### src/rtl/checkbits_monitor.sv
// Watches a firmware checkpoint bus and steps through a list of expected codes,
// reporting pass, failure code, or timeout for each run armed by start_i.
module checkbits_monitor #(
    parameter int                            CHECK_W     = 16,
    parameter int                            NUM_STAGES  = 4,
    parameter logic [NUM_STAGES*CHECK_W-1:0] EXPECT_VEC  = '1,
    parameter logic [CHECK_W-1:0]            FAIL_CODE   = CHECK_W'(16'hBAD0),
    parameter int                            STABLE_CYC  = 4,
    parameter int                            TIMEOUT_CYC = 200000,
    parameter int                            TICK_CYC    = 1000,
    localparam int                           SW          = $clog2(NUM_STAGES + 1)
) (
    input  logic               wb_clk_i,
    input  logic               wb_rst_i,
    input  logic               start_i,
    input  logic [CHECK_W-1:0] checkbits_i,
    output logic [SW-1:0]      stage_o,
    output logic               busy_o,
    output logic               pass_o,
    output logic               fail_o,
    output logic               timeout_o,
    output logic               tick_o
);

    localparam logic [7:0]  STB     = 8'(STABLE_CYC);
    localparam logic [31:0] TO_CNT  = 32'(TIMEOUT_CYC);
    localparam logic [31:0] TK_LAST = 32'(TICK_CYC - 1);

    typedef enum logic [2:0] {
        S_IDLE,
        S_WAIT,
        S_PASS,
        S_FAIL,
        S_TIMEOUT
    } state_t;

    state_t             r_state, w_state_nxt;
    logic [SW-1:0]      r_stage, w_stage_nxt;
    logic [7:0]         r_stab, w_stab_nxt;
    logic [7:0]         r_fstab, w_fstab_nxt;
    logic [31:0]        r_cyc, w_cyc_nxt;
    logic [31:0]        r_tick, w_tick_nxt;
    logic [CHECK_W-1:0] w_exp_code;
    logic               w_match;
    logic               w_fail_match;

    // Code expected for the stage currently being waited on.
    always_comb begin
        w_exp_code = '0;
        for (int k = 0; k < NUM_STAGES; k++) begin
            if (r_stage == SW'(k)) begin
                w_exp_code = EXPECT_VEC[k*CHECK_W +: CHECK_W];
            end
        end
    end

    assign w_match      = (checkbits_i == w_exp_code);
    assign w_fail_match = (checkbits_i == FAIL_CODE);

    always_comb begin
        w_state_nxt = r_state;
        w_stage_nxt = r_stage;
        w_stab_nxt  = r_stab;
        w_fstab_nxt = r_fstab;
        w_cyc_nxt   = r_cyc;
        w_tick_nxt  = r_tick;
        case (r_state)
            S_WAIT: begin
                w_cyc_nxt   = r_cyc + 32'd1;
                w_tick_nxt  = (r_tick == TK_LAST) ? 32'd0 : r_tick + 32'd1;
                w_stab_nxt  = w_match ? r_stab + 8'd1 : 8'd0;
                w_fstab_nxt = w_fail_match ? r_fstab + 8'd1 : 8'd0;
                // A stable failure code beats both a stage match and the timeout.
                if (w_fstab_nxt == STB) begin
                    w_state_nxt = S_FAIL;
                end else begin
                    if (w_stab_nxt == STB) begin
                        w_stab_nxt  = 8'd0;
                        w_stage_nxt = r_stage + 1'b1;
                        if (w_stage_nxt == SW'(NUM_STAGES)) begin
                            w_state_nxt = S_PASS;
                        end
                    end
                    if (w_state_nxt == S_WAIT && w_cyc_nxt == TO_CNT) begin
                        w_state_nxt = S_TIMEOUT;
                    end
                end
            end
            default: begin
                if (start_i) begin
                    w_state_nxt = S_WAIT;
                    w_stage_nxt = '0;
                    w_stab_nxt  = 8'd0;
                    w_fstab_nxt = 8'd0;
                    w_cyc_nxt   = 32'd0;
                    w_tick_nxt  = 32'd0;
                end
            end
        endcase
    end

    always_ff @(posedge wb_clk_i or posedge wb_rst_i) begin
        if (wb_rst_i) begin
            r_state <= S_IDLE;
            r_stage <= '0;
            r_stab  <= 8'd0;
            r_fstab <= 8'd0;
            r_cyc   <= 32'd0;
            r_tick  <= 32'd0;
        end else begin
            r_state <= w_state_nxt;
            r_stage <= w_stage_nxt;
            r_stab  <= w_stab_nxt;
            r_fstab <= w_fstab_nxt;
            r_cyc   <= w_cyc_nxt;
            r_tick  <= w_tick_nxt;
        end
    end

    assign stage_o   = r_stage;
    assign busy_o    = (r_state == S_WAIT);
    assign pass_o    = (r_state == S_PASS);
    assign fail_o    = (r_state == S_FAIL);
    assign timeout_o = (r_state == S_TIMEOUT);
    assign tick_o    = (r_state == S_WAIT) && (r_tick == TK_LAST);

endmodule

### config.mk
export PLATFORM = ihp-sg13g2
export DESIGN_NAME = checkbits_monitor
export DESIGN_NICKNAME = d
export VERILOG_FILES = /design/src/rtl/checkbits_monitor.sv
export SDC_FILE = /design/constraint.sdc
export NUM_CORES = 1
export LEC_CHECK = 0
export BUFFER_PORTS_ARGS = -buffer_cell sg13g2_buf_2
export CAP_MARGIN = 20
export CORE_MARGIN = 20
export CORE_UTILIZATION = 45
export CTS_CLUSTER_SIZE = 8
export DETAILED_ROUTE_END_ITERATION = 7
export PLACE_DENSITY_LB_ADDON = 0.25
export SLEW_MARGIN = 20
export SYNTH_ARGS = -nofsm -noshare
export SYNTH_HDL_FRONTEND = slang
export SYNTH_SLANG_ARGS = --single-unit
### constraint.sdc
create_clock -name wb_clk_i -period 2.25 [get_ports wb_clk_i]
set_input_delay 0.225 -clock wb_clk_i [delete_from_list [all_inputs] [get_ports wb_clk_i]]
set_output_delay 0.225 -clock wb_clk_i [all_outputs]
set_load 0.1 [all_outputs]
### Yosys cells after proc, flatten, opt, wreduce, memory -nomap -nowiden

Index checks and enable logic that the tools add are counted.

| operators by class | value |
|---|---|
| mux-type cells | 27 |
| $add $sub $neg | 5 |
| equal/unequal tests | 17 |
| reductions and logical operators | 5 |

Operators with widths:

| kind | count |
|---|---|
| $mux W32 | 4 |
| $add A32 B1 Y32 const B | 2 |
| $mux W16 | 4 |
| $mux W8 | 7 |
| $mux W3 | 12 |
| $eq A32 B10 Y1 const B | 1 |
| $eq A32 B18 Y1 const B | 1 |
| $add A8 B1 Y8 const B | 2 |
| $eq A16 B16 Y1 | 1 |
| $eq A16 B16 Y1 const B | 1 |
| $eq A8 B3 Y1 const B | 2 |
| $eq A3 B2 Y1 const B | 4 |
| $eq A3 B1 Y1 const B | 3 |
| $eq A3 B3 Y1 const B | 2 |
| $add A3 B1 Y3 const B | 1 |
| $logic_not A3 Y1 | 1 |
| $reduce_and A3 Y1 | 1 |
| $logic_and A1 B1 Y1 | 2 |
| $ne A2 B1 Y1 const B | 1 |
| $ne A2 B2 Y1 const B | 1 |
| $reduce_bool A2 Y1 | 1 |

| word-level totals | value |
|---|---|
| output and inout port bits | 8 |
| register bits after elaboration | 86 |

### Depth between registers and ports, before layout

Gate-level depths: netlist (run 1).

| depth | value |
|---|---|
| depth in word-level cells | 16 |
| gate-level depth with buffers | 9 |
| gate-level depth less buffers | 7 |

### Worst setup path before layout (run 1)

Ideal clock, no wire load.

| path | value |
|---|---|
| kind | register to register |
| from | reg r_stage[2], in the netlist stage_o[2] |
| to | reg r_stab[2] |
| cell stages (with the launch flop) | 9 |
| setup slack | 0.568 ns |
| buffers on the path | 2 |
| setup time | 0.117 ns |
| arrival time | 1.565 ns |
| cell sequence | dfrbpq_1 buf_1 nand2b_1 or4_1 a221oi_1 nand2_1 buf_2 nor4_1 a21o_1 |

| between the ends | value |
|---|---|
| cells in the longest elaborated chain, start to end | 11 |
| elaborated cells between the ends (all ways) | 14 |
| those cells by class | eq/ne: 5; mux: 8; reduce/logical: 1 |

RTL lines:

| what | RTL line | source |
|---|---|---|
| from (decl) | 38 | `logic [SW-1:0] r_stage, w_stage_nxt;` |
| from (signal assigned) | 112 | `r_stage <= w_stage_nxt;` |
| $logic_not A3 Y1 | 51 | `if (r_stage == SW'(k)) begin` |
| $mux W16 (3 in a row) | 51 |  |
| $mux W16 (*) | 51 |  |
| $eq A16 B16 Y1 (*) | 57 | `assign w_match = (checkbits_i == w_exp_code);` |
| $mux W8 (*) | 71 | `w_stab_nxt = w_match ? r_stab + 8'd1 : 8'd0;` |
| $eq A8 B3 Y1 | 77 | `if (w_stab_nxt == STB) begin` |
| $mux W8 | 77 |  |
| $mux W8 (*) | 74 | `if (w_fstab_nxt == STB) begin` |
| $mux W8 (*) | 67 | `case (r_state)` |
| to (signal assigned) | 113 | `r_stab <= w_stab_nxt;` |
| to (decl) | 39 | `logic [7:0] r_stab, w_stab_nxt;` |

Mark *: on every way between the ends. The rest lies on a longest branch, timed or not.
A chain may end at the register's enable or synchronous reset.

### Worst setup path in the final report (run 1)

| path | value |
|---|---|
| from | reg r_tick[0] |
| to | reg r_tick[31] |

| between the ends | value |
|---|---|
| cells in the longest elaborated chain, start to end | 3 |
| elaborated cells between the ends (all ways) | 4 |
| those cells by class | add/sub: 1; eq/ne: 1; mux: 2 |

RTL lines:

| what | RTL line | source |
|---|---|---|
| from (decl) | 42 | `logic [31:0] r_tick, w_tick_nxt;` |
| from (signal assigned) | 116 | `r_tick <= w_tick_nxt;` |
| $add A32 B1 Y32 or $eq A32 B10 Y1 (tied branches) | 70 | `w_tick_nxt = (r_tick == TK_LAST) ? 32'd0 : r_tick + 32'd1;` |
| $mux W32 (*) | 70 |  |
| $mux W32 (*) | 67 |  |

Marks and branches as above.

==> results of run 1 <==
## worst min path at each step
stage | startpoint | to | slack, ns | cells after the start
6_report | start_i | r_state[0] | 0.19 | 3
5_1_grt | start_i | r_state[2] | 0.20 | 3
4_1_cts | start_i | r_state[0] | 0.18 | 3
3_5_place_dp | r_state[1] | r_state[1] | 0.30 | 2
3_3_place_gp | r_stab[4] | r_stab[4] | 0.29 | 2
2_1_floorplan | r_stab[4] | r_stab[4] | 0.27 | 2
## routing by layer
layer | wire, um | vias to the layer above
Metal4 | 652 | 4
Metal2 | 8122 | 1941
Metal3 | 6725 | 115
Metal5 | 12 | -
Metal1 | - | 2206
## power by group through the flow
stage	Clock [mW]	Combinational (mW)	Sequential, mW
final	1.56	0.285	2.47
after global placement	0	0.270	2.48
after global routing	1.64	0.320	2.49
after CTS	1.59	0.286	2.47
after detailed placement	0	0.281	2.49
after floorplan	0	0.250	2.44
## through the flow
step           setup slack [ns]  utilization  instances
3_3_place_gp             0.5591       0.4784        604
3_5_place_dp             0.4954       0.4784        604
6_report                 0.4796       0.5204        631
5_1_grt                  0.3460       0.5204        631
4_1_cts                  0.4977       0.5204        631
2_1_floorplan            0.3291            -        575
## final cells by class
| class | count | area [sq um] |
|---|---|---|
| timing repair buffer | 69 | 551.6 |
| clock buffer | 17 | 749.3 |
| sequential | 86 | 4213 |
| fill | 1076 | 9179 |
| inverter | 26 | 141.5 |
| clock inverter | 10 | 54.43 |
| multi-input combinational | 423 | 4249 |
## sequential cells by signal (all words and copies together), names as in the netlist
signal and count:
r_cyc 32, r_fstab 8, stage_o 3, r_tick 32
r_state 3, r_stab 8
## worst register-to-register path: cells and delay by family, from the launching register on
kind / cells / stage delay, ns
multiplexers: 1 / 0.18
flip-flops: 1 / 0.21
AND/OR/NAND/NOR: 5 / 1.26
## logic make-up after synthesis
logic type             after synthesis
AND/OR/NAND/NOR                    260
AO/OA/AOI/OAI                      136
flip-flops                          86
buffers and inverters               66
multiplexers                        15
XOR/XNOR                            12
## cell usage in the layout (no fill, tap or decap), drive strengths merged, types with 4 or more instances in the layout
cell / n
and4: 9
nor3: 17
o21ai: 94
dfrbpq: 86
or4: 4
nand3: 42
nand2: 62
a22oi: 4
xor2: 7
nand2b: 19
a21oi: 21
or2: 5
nor2: 26
nand4: 16
inv: 36
a21o: 15
nor2b: 4
buf: 86
nand3b: 7
mux2: 15
nor4: 23
and2: 12
and3: 13
xnor2: 5
==> flow_summary.json, run 1 <==
{
  "cts_setup_buffers": 0,
  "gr-total-overflow": 0,
  "violations": "fanout limit",
  "status": "finished, violations left",
  "yosys_warnings": 1,
  "fp.dieW_um": 181.1,
  "finalClockSkew_ns": 0.008611,
  "clk_pin_slew_worst_paths_ns": 0.03,
  "final-max-slew-violation-count": 0,
  "cts-root-buf": "buf_8",
  "tns_ns": 0,
  "portBuffers": 26,
  "n_antenna_cell": 0,
  "use_metal2": 0.1664,
  "min_period_over_period": 0.7868,
  "finalInstanceArea_sq_um": 9959,
  "synth_compound_area_frac": 0.1457,
  "ys_types": 32,
  "synthCells": 575,
  "crit_slowest_cell": "nand4_1",
  "start_util": 0.4684,
  "synth_top_cell_by_area": "dfrbpq_1",
  "ys_seq_elements": 86,
  "tightestPinTransition_ns": 0.4059,
  "coreArea_sq_um": 19140,
  "synth-simple-area-share": 0.2785,
  "cts_resized": 0,
  "synth_comb_area_leader": "simple AND/OR/NAND/NOR gates",
  "leakage_nw": 627.1,
  "crit_buf_inv": 0,
  "row_count": 36,
  "grt_start_max_net_pins": 17,
  "htree_levels": 4,
  "grt-busiest-layer": "Metal2",
  "clock_latency_ns": 0.30,
  "rsz0062_at_grt": "false",
  "muxShareOfSynthArea": 0.03036,
  "startpoint": "r_tick[0]",
  "drt_pass1_iterations": 5,
  "synth_seq_area_share": 0.4700,
  "fin_nets": 642,
  "crit_top_cell": "nand4_1",
  "crit_path_end_kind": "flip-flop",
  "drv_fanout": 1,
  "synth_common_cells": "94 x o21ai_1, 86 x dfrbpq_1, 62 x nand2_1, 42 x nand3_1, 31 x buf_1",
  "synth_xor_area_frac": 0.01943,
  "syn_to_final_growth_pct": 11.09,
  "power.internal_mw": 3.542,
  "power.switching_uw": 771.2,
  "numCtsBuffers": 17,
  "synthTopCellsByArea": "dfrbpq_1 47%, o21ai_1 9.5%, nand2_1 5.0%",
  "routed_wl_um": 15510,
  "p_per_area_nw_per_um2": 433.1,
  "hold_viol_final": 0,
  "dp_hpwl_um": 11600,
  "cp.required_ns": 2.43,
  "path_max_fanout": 7,
  "die_h_um": 181.1,
  "slowest_delay_ns": 0.37,
  "reg2reg_depth": 6,
  "place.gp.congestion": 0.5235,
  "regToRegStartpoint": "r_tick[0]",
  "drcViolationCount": 0,
  "grt_util_metal4": 0.002453,
  "drive_above_1_share": 0.08558,
  "combPwrFrac": 0.066,
  "drv_cap": 0,
  "grt_pass1_vias": 4239,
  "die_area_sq_um": 32810,
  "syn_nets": 594,
  "grt_antenna_before_repair": 0,
  "avgViaCountPerCell": 6.761,
  "r2r_slack_ns": 0.48,
  "tap_cells": 0,
  "endpoint": "r_tick[31]",
  "seq_power_share": 0.573,
  "vias": 4266,
  "r2r_end": "r_tick[31]",
  "synth_top_cell_area_share": 0.4700,
  "avgSynthCellArea_sq_um": 15.59,
  "finalCriticalPeriod_ns": 1.770,
  "ant_nets": 0,
  "place_area_sq_um": 9155,
  "detail_route.iter0.violations": 280,
  "synth_area_sq_um": 8965,
  "hp-class": "input port to flip-flop",
  "holdWs_ns": 0.1917,
  "setup_viol": 0,
  "clkSinkCount": 86,
  "switching_share": 0.1788,
  "grt_pass1_wl_um": 25520,
  "total_power_mw": 4.314,
  "cts_buffer_depth": 2,
  "crit_cells": 6,
  "yosys_most_used_dff": "dfrbpq_1",
  "cts_tree": "built",
  "cp_data_arrival_time_ns": 1.95,
  "synth_most_common_cell": "o21ai_1",
  "peakVddDrop_mv": 6.062,
  "start_kind": "flip-flop",
  "critPathKind": "flip-flop to flip-flop",
  "holdBufCountCts": 0,
  "wl_per_cell_um": 24.58,
  "num_io_pins": 27,
  "track_usage": 0.06539,
  "cp_cell_sequence": "and3_2, nand4_1, nor4_2, nand4_1, nor3_2, mux2_1",
  "clock_power_share": 0.361,
  "fmax_mhz": 564.8,
  "relSlewSlack": 0.8381,
  "grtUsagemetal3": 0.1005,
  "path_delay_family": "simple AND/OR/NAND/NOR gates"
}
No activity file was read; power rests on OpenSTA's default activity.
==> run 2, diff against run 1 <==
==> constraint.sdc (replaced) <==
create_clock -name wb_clk_i -period 1.6 [get_ports wb_clk_i]
set_input_delay 0.16 -clock wb_clk_i [delete_from_list [all_inputs] [get_ports wb_clk_i]]
set_output_delay 0.16 -clock wb_clk_i [all_outputs]
set_load 0.1 [all_outputs]
==> run 2 against run 1 <==
  * The run still ends with fanout limit unresolved
  * Critical endpoint is now r_cyc[28]
  * First-iteration DRC count fell by 25%
  * Sequential power up 41%
  * Combinational power grew 44%
  * Power increased by 42%
  * Non-clock buffer count is 21 higher
  * Sequential share of layout area is 1.1 points lower
  * Utilization increased by 1.4 points
  * Global-route usage grew 0.16 points
  * Worst hold slack got worse by 0.074 ns
  * Clock-buffer cell count rose by 5
  * Largest power group unchanged
  * Fmax grew 16%
==> flow_summary.json, run 2 (synthesis results as in run 1) <==
{
  "reg2reg_depth": 8,
  "grt_antenna_before_repair": 0,
  "cts_buffer_depth": 2,
  "crit_buf_inv": 2,
  "drive_above_1_share": 0.1065,
  "hold_viol_final": 0,
  "path_max_fanout": 6,
  "fillCellCount": 1083,
  "ant_nets": 0,
  "min_period_over_period": 0.9540,
  "crit_path_end_kind": "flip-flop",
  "cts_tree": "built",
  "routed_wl_um": 15830,
  "status": "finished, violations left",
  "place_area_sq_um": 9321,
  "grt_pass1_vias": 4348,
  "tightestPinTransition_ns": 0.2844,
  "cts-root-buf": "buf_8",
  "die_h_um": 181.1,
  "dr_wl_metal4_um": 464,
  "num_io_pins": 27,
  "critPathKind": "flip-flop to flip-flop",
  "grt_pass1_wl_um": 26240,
  "p_per_area_nw_per_um2": 599.6,
  "fmax_mhz": 655.1,
  "die_area_sq_um": 32810,
  "path_delay_family": "simple AND/OR/NAND/NOR gates",
  "drcViolationCount": 0,
  "cp_cell_sequence": "and4_1, nand4_1, nor4_2, buf_2, buf_1, nand3_1, xor2_1, o21ai_1",
  "clk_pin_slew_worst_paths_ns": 0.03,
  "clock_latency_ns": 0.30,
  "relSlewSlack": 0.8866,
  "wl_metal2_um": 8547,
  "fp.dieW_um": 181.1,
  "final_common_cell": "o21ai_1",
  "multi_input_area_sq_um": 4273,
  "final-max-slew-violation-count": 0,
  "start_kind": "flip-flop",
  "fin_nets": 663,
  "vias": 4349,
  "finalCriticalPeriod_ns": 1.526,
  "track_usage": 0.06702,
  "rsz0062_at_grt": "true",
  "regArea_sq_um": 4215,
  "n_antenna_cell": 0,
  "portBuffers": 26,
  "setup_viol": 0,
  "row_count": 36,
  "tns_ns": 0,
  "drv_fanout": 1,
  "gr-total-overflow": 0,
  "avgViaCountPerCell": 6.619,
  "hp-class": "input port to async pin",
  "place.gp.congestion": 0.5226,
  "detail_route.iter0.violations": 211,
  "dr_wl_metal3_um": 6774,
  "start_util": 0.4684,
  "tap_cells": 0,
  "crit_cells": 8,
  "htree_levels": 4,
  "coreArea_sq_um": 19140,
  "numCtsBuffers": 17,
  "wl_per_cell_um": 24.09,
  "grt_start_max_net_pins": 17,
  "dp_hpwl_um": 11820,
  "drv_cap": 0,
  "cp_data_arrival_time_ns": 1.69,
  "r2r_slack_ns": 0.07,
  "drt_pass1_iterations": 4,
  "crit_slowest_cell": "dfrbpq_1",
  "finalInstanceArea_sq_um": 10220,
  "violations": "fanout limit",
  "syn_to_final_growth_pct": 14.05,
  "layout_common_cells": "94 x o21ai_1, 85 x dfrbpq_1, 62 x nand2_1, 57 x buf_1, 42 x nand3_1",
  "slowest_delay_ns": 0.23,
  "leakage_nw": 610.6,
  "cp.required_ns": 1.76,
  "peakVddDrop_mv": 23.14,
  "total_power_mw": 6.131,
  "holdBufCountCts": 0,
  "finalClockSkew_ns": 0.01203,
  "clkSinkCount": 86,
  "reg_top3": "r_cyc (32), r_tick (32)"
}
-- run 2: area by class of cell --
class                           count  area share
Clock buffer                       22     0.07684
Timing Repair Buffer               90     0.07365
Clock inverter                     10    0.005324
Inverter                           26     0.01402
Multi-Input combinational cell    423      0.4179
Sequential cell                    86      0.4122
-- run 2: final timing paths --
path / start / end
min: wb_rst_i / r_tick[24]
max reg2reg: r_cyc[22] / r_cyc[28]
max in group asynchronous: wb_rst_i / r_cyc[17]
min reg2reg: r_stab[4] / r_stab[4]
max: r_cyc[22] / r_cyc[28]
min in group wb_clk_i: start_i / r_cyc[28]
-- run 2: repair_timing --
item                                    4_1_cts  5_1_grt
endpoints found under the hold margin         0        0
pin swaps                                     0        4
endpoints found under the setup margin        1       11
gates resized for setup                       1        7
setup buffers                                 0        2
-- run 2: routing by layer --
layer / GRT usage / vias up / share of wire
Metal3: 0.1046 / 102 / 0.43
Metal5: 0 / - / 0.0025
Metal1: - / 2262 / -
Metal2: 0.1701 / 1983 / 0.54
Metal4: 0.0009539 / 2 / 0.029
-- run 2: metrics by stage --
stage | setup WS [ns] | hold slack [ns] | utilization | instances
2_1_floorplan | 0.07346 | 0.2713 | - | 575
3_3_place_gp | 0.1084 | 0.2942 | 0.4870 | 623
3_5_place_dp | 0.04348 | 0.2992 | 0.4870 | 623
4_1_cts | 0.009805 | 0.1036 | 0.5312 | 655
5_1_grt | -0.002082 | 0.09065 | 0.5342 | 657
6_report | 0.07353 | 0.1176 | 0.5342 | 657
-- run 2: worst register-to-register path, stage delays in order (launching register included) --
cell      delay, ns
dfrbpq_1       0.23
and4_1         0.23
nand4_1        0.18
nor4_2         0.17
buf_2          0.14
buf_1          0.13
nand3_1        0.12
xor2_1         0.12
o21ai_1        0.08
-- run 2: where the power goes --
part | total, mW | internal [mW] | switching (mW)
logic | 0.409 | 0.197 | 0.212
registers | 3.48 | 3.27 | 0.205
clock network | 2.24 | 1.55 | 0.693
==> run 3, diff against run 2 <==
==> constraint.sdc (replaced) <==
create_clock -name wb_clk_i -period 1.5 [get_ports wb_clk_i]
set_input_delay 0.15 -clock wb_clk_i [delete_from_list [all_inputs] [get_ports wb_clk_i]]
set_output_delay 0.15 -clock wb_clk_i [all_outputs]
set_load 0.1 [all_outputs]
==> run 3 against run 2 <==
  * The flow still finishes with violations (fanout limit)
  * Clock power up 8%
  * Worst hold slack lost 0.0055 ns
  * Utilization rose by 2.2 points
  * Power rose by 8.6%
  * Combinational power up 36%
  * Cell area up 4.2%
  * Clock skew shrank 0.0017 ns
  * First-iteration DRC count up 42%
  * Critical path depth is 3 lower
  * Critical endpoint is now tick_o
  * Highest routed layer unchanged
==> flow_summary.json, run 3 (synthesis results as in run 1) <==
{
  "holdBufCountCts": 0,
  "avgViaCountPerCell": 6.495,
  "grt_pass1_vias": 4432,
  "violations": "fanout limit",
  "crit_path_end_kind": "output port",
  "path_max_fanout": 5,
  "fmax_mhz": 703.7,
  "hold_viol_final": 0,
  "cp_cell_sequence": "nor4_1, nand3_1, nor3_2, and2_2, buf_16",
  "place_area_sq_um": 9615,
  "n_antenna_cell": 0,
  "wl_per_cell_um": 24.01,
  "peakVddDrop_mv": 6.384,
  "dp_hpwl_um": 12130,
  "post-route-util": 0.5566,
  "die_h_um": 181.1,
  "final_cell_count_no_fill": 687,
  "coreArea_sq_um": 19140,
  "finalInstanceArea_sq_um": 10650,
  "slowest_delay_ns": 0.24,
  "critPathKind": "flip-flop to output port",
  "r2r_end": "r_tick[30]",
  "portBuffers": 26,
  "setup_slack_ns": 0.07885,
  "final-max-slew-violation-count": 0,
  "r2r_slack_ns": 0.09,
  "fin_nets": 693,
  "cp.required_ns": 1.35,
  "htree_levels": 4,
  "placed_cells": 644,
  "leakage_nw": 593.2,
  "tap_cells": 0,
  "path_delay_family": "simple AND/OR/NAND/NOR gates",
  "min_period_over_period": 0.9474,
  "grt_start_max_net_pins": 17,
  "row_count": 36,
  "finalClockSkew_ns": 0.01029,
  "total_power_mw": 6.656,
  "clkSinkCount": 86,
  "startpoint": "r_tick[21]",
  "numCtsBuffers": 17,
  "start_kind": "flip-flop",
  "drt_pass1_iterations": 4,
  "place.gp.congestion": 0.5299,
  "hp-class": "input port to async pin",
  "gr-total-overflow": 0,
  "drcViolationCount": 0,
  "die_area_sq_um": 32810,
  "crit_cells": 5,
  "grt_pass1_wl_um": 26680,
  "reg2reg_depth": 8,
  "grt_antenna_before_repair": 0,
  "clock_latency_ns": 0.30,
  "crit_slowest_cell": "nor4_1",
  "relSlewSlack": 0.8862,
  "cts_tree": "built",
  "routed_wl_um": 16490,
  "drive_above_1_share": 0.1325,
  "final_common_cell": "o21ai_1",
  "vias": 4462,
  "regToRegStartpoint": "r_tick[9]",
  "drv_cap": 0,
  "syn_to_final_growth_pct": 18.82,
  "num_io_pins": 27,
  "cp_data_arrival_time_ns": 1.27,
  "fp.dieW_um": 181.1,
  "finalCriticalPeriod_ns": 1.421,
  "crit_buf_inv": 1,
  "tightestPinTransition_ns": 0.2854,
  "endpoint": "tick_o",
  "cts_buffer_depth": 2,
  "reg_top3": "r_cyc (32), r_tick (32)",
  "track_usage": 0.06806,
  "clk_pin_slew_worst_paths_ns": 0.03,
  "layout_common_cells": "94 x o21ai_1, 80 x buf_1, 76 x dfrbpq_1, 62 x nand2_1, 42 x nand3_1",
  "start_util": 0.4684,
  "ant_nets": 0,
  "cts-root-buf": "buf_8",
  "holdWs_ns": 0.1121,
  "detail_route.iter0.violations": 299,
  "status": "finished, violations left",
  "p_per_area_nw_per_um2": 624.8,
  "drv_fanout": 1,
  "setup_viol": 0,
  "pre_cts_ws_ns": 0.01759,
  "tns_ns": 0
}
==> run 3: cell count changes in the layout (fill, tap and decap cells not counted), sizes merged <==
cell,change
buf,+30
==> run 3: repair_timing <==
item,in CTS,in global routing
setup buffers,3,8
gates resized for setup,3,18
endpoints found under the setup margin,4,9
pin swaps,1,14
==> run 3: worst min path at each step <==
stage | slack (ns) | end | start | depth (start not counted)
global placement | 0.30 | r_tick[22] | r_tick[22] | 1
finish | 0.11 | r_tick[24] | wb_rst_i | 2
CTS | 0.11 | r_tick[24] | wb_rst_i | 2
global route | 0.09 | r_tick[24] | wb_rst_i | 2
floorplan | 0.27 | r_stab[4] | r_stab[4] | 2
detailed placement | 0.30 | r_cyc[18] | r_cyc[18] | 2
==> run 3: cell type report <==
type | count | area (sq um)
clock buffers | 22 | 785.6
clock inverters | 10 | 54.43
fillers | 1060 | 8486
inverters | 26 | 145.2
multi-input cells | 423 | 4313
flip-flops and latches | 86 | 4231
repair buffers | 120 | 1123
==> run 3: power breakdown <==
| group | switching (mW) | internal, mW |
|---|---|---|
| Sequential | 0.180 | 3.50 |
| Combinational | 0.293 | 0.265 |
| Clock | 0.760 | 1.65 |
==> run 3: worst reg2reg max path, stage by stage (launching register included) <==
cell      delay, ns
dfrbpq_1       0.18
and4_1         0.19
nand4_1        0.12
buf_2          0.14
nor4_2         0.17
nand4_1        0.13
buf_2          0.11
nor2_1         0.08
mux2_1         0.17
==> run 3: metal layers <==
metal   global-route usage  wire, um  vias to the layer above
Metal2              0.1683      8855                     2055
Metal4            0.001499       437                        2
Metal5                   0         2                        -
Metal3              0.1092      7196                       85
Metal1                   -         -                     2320
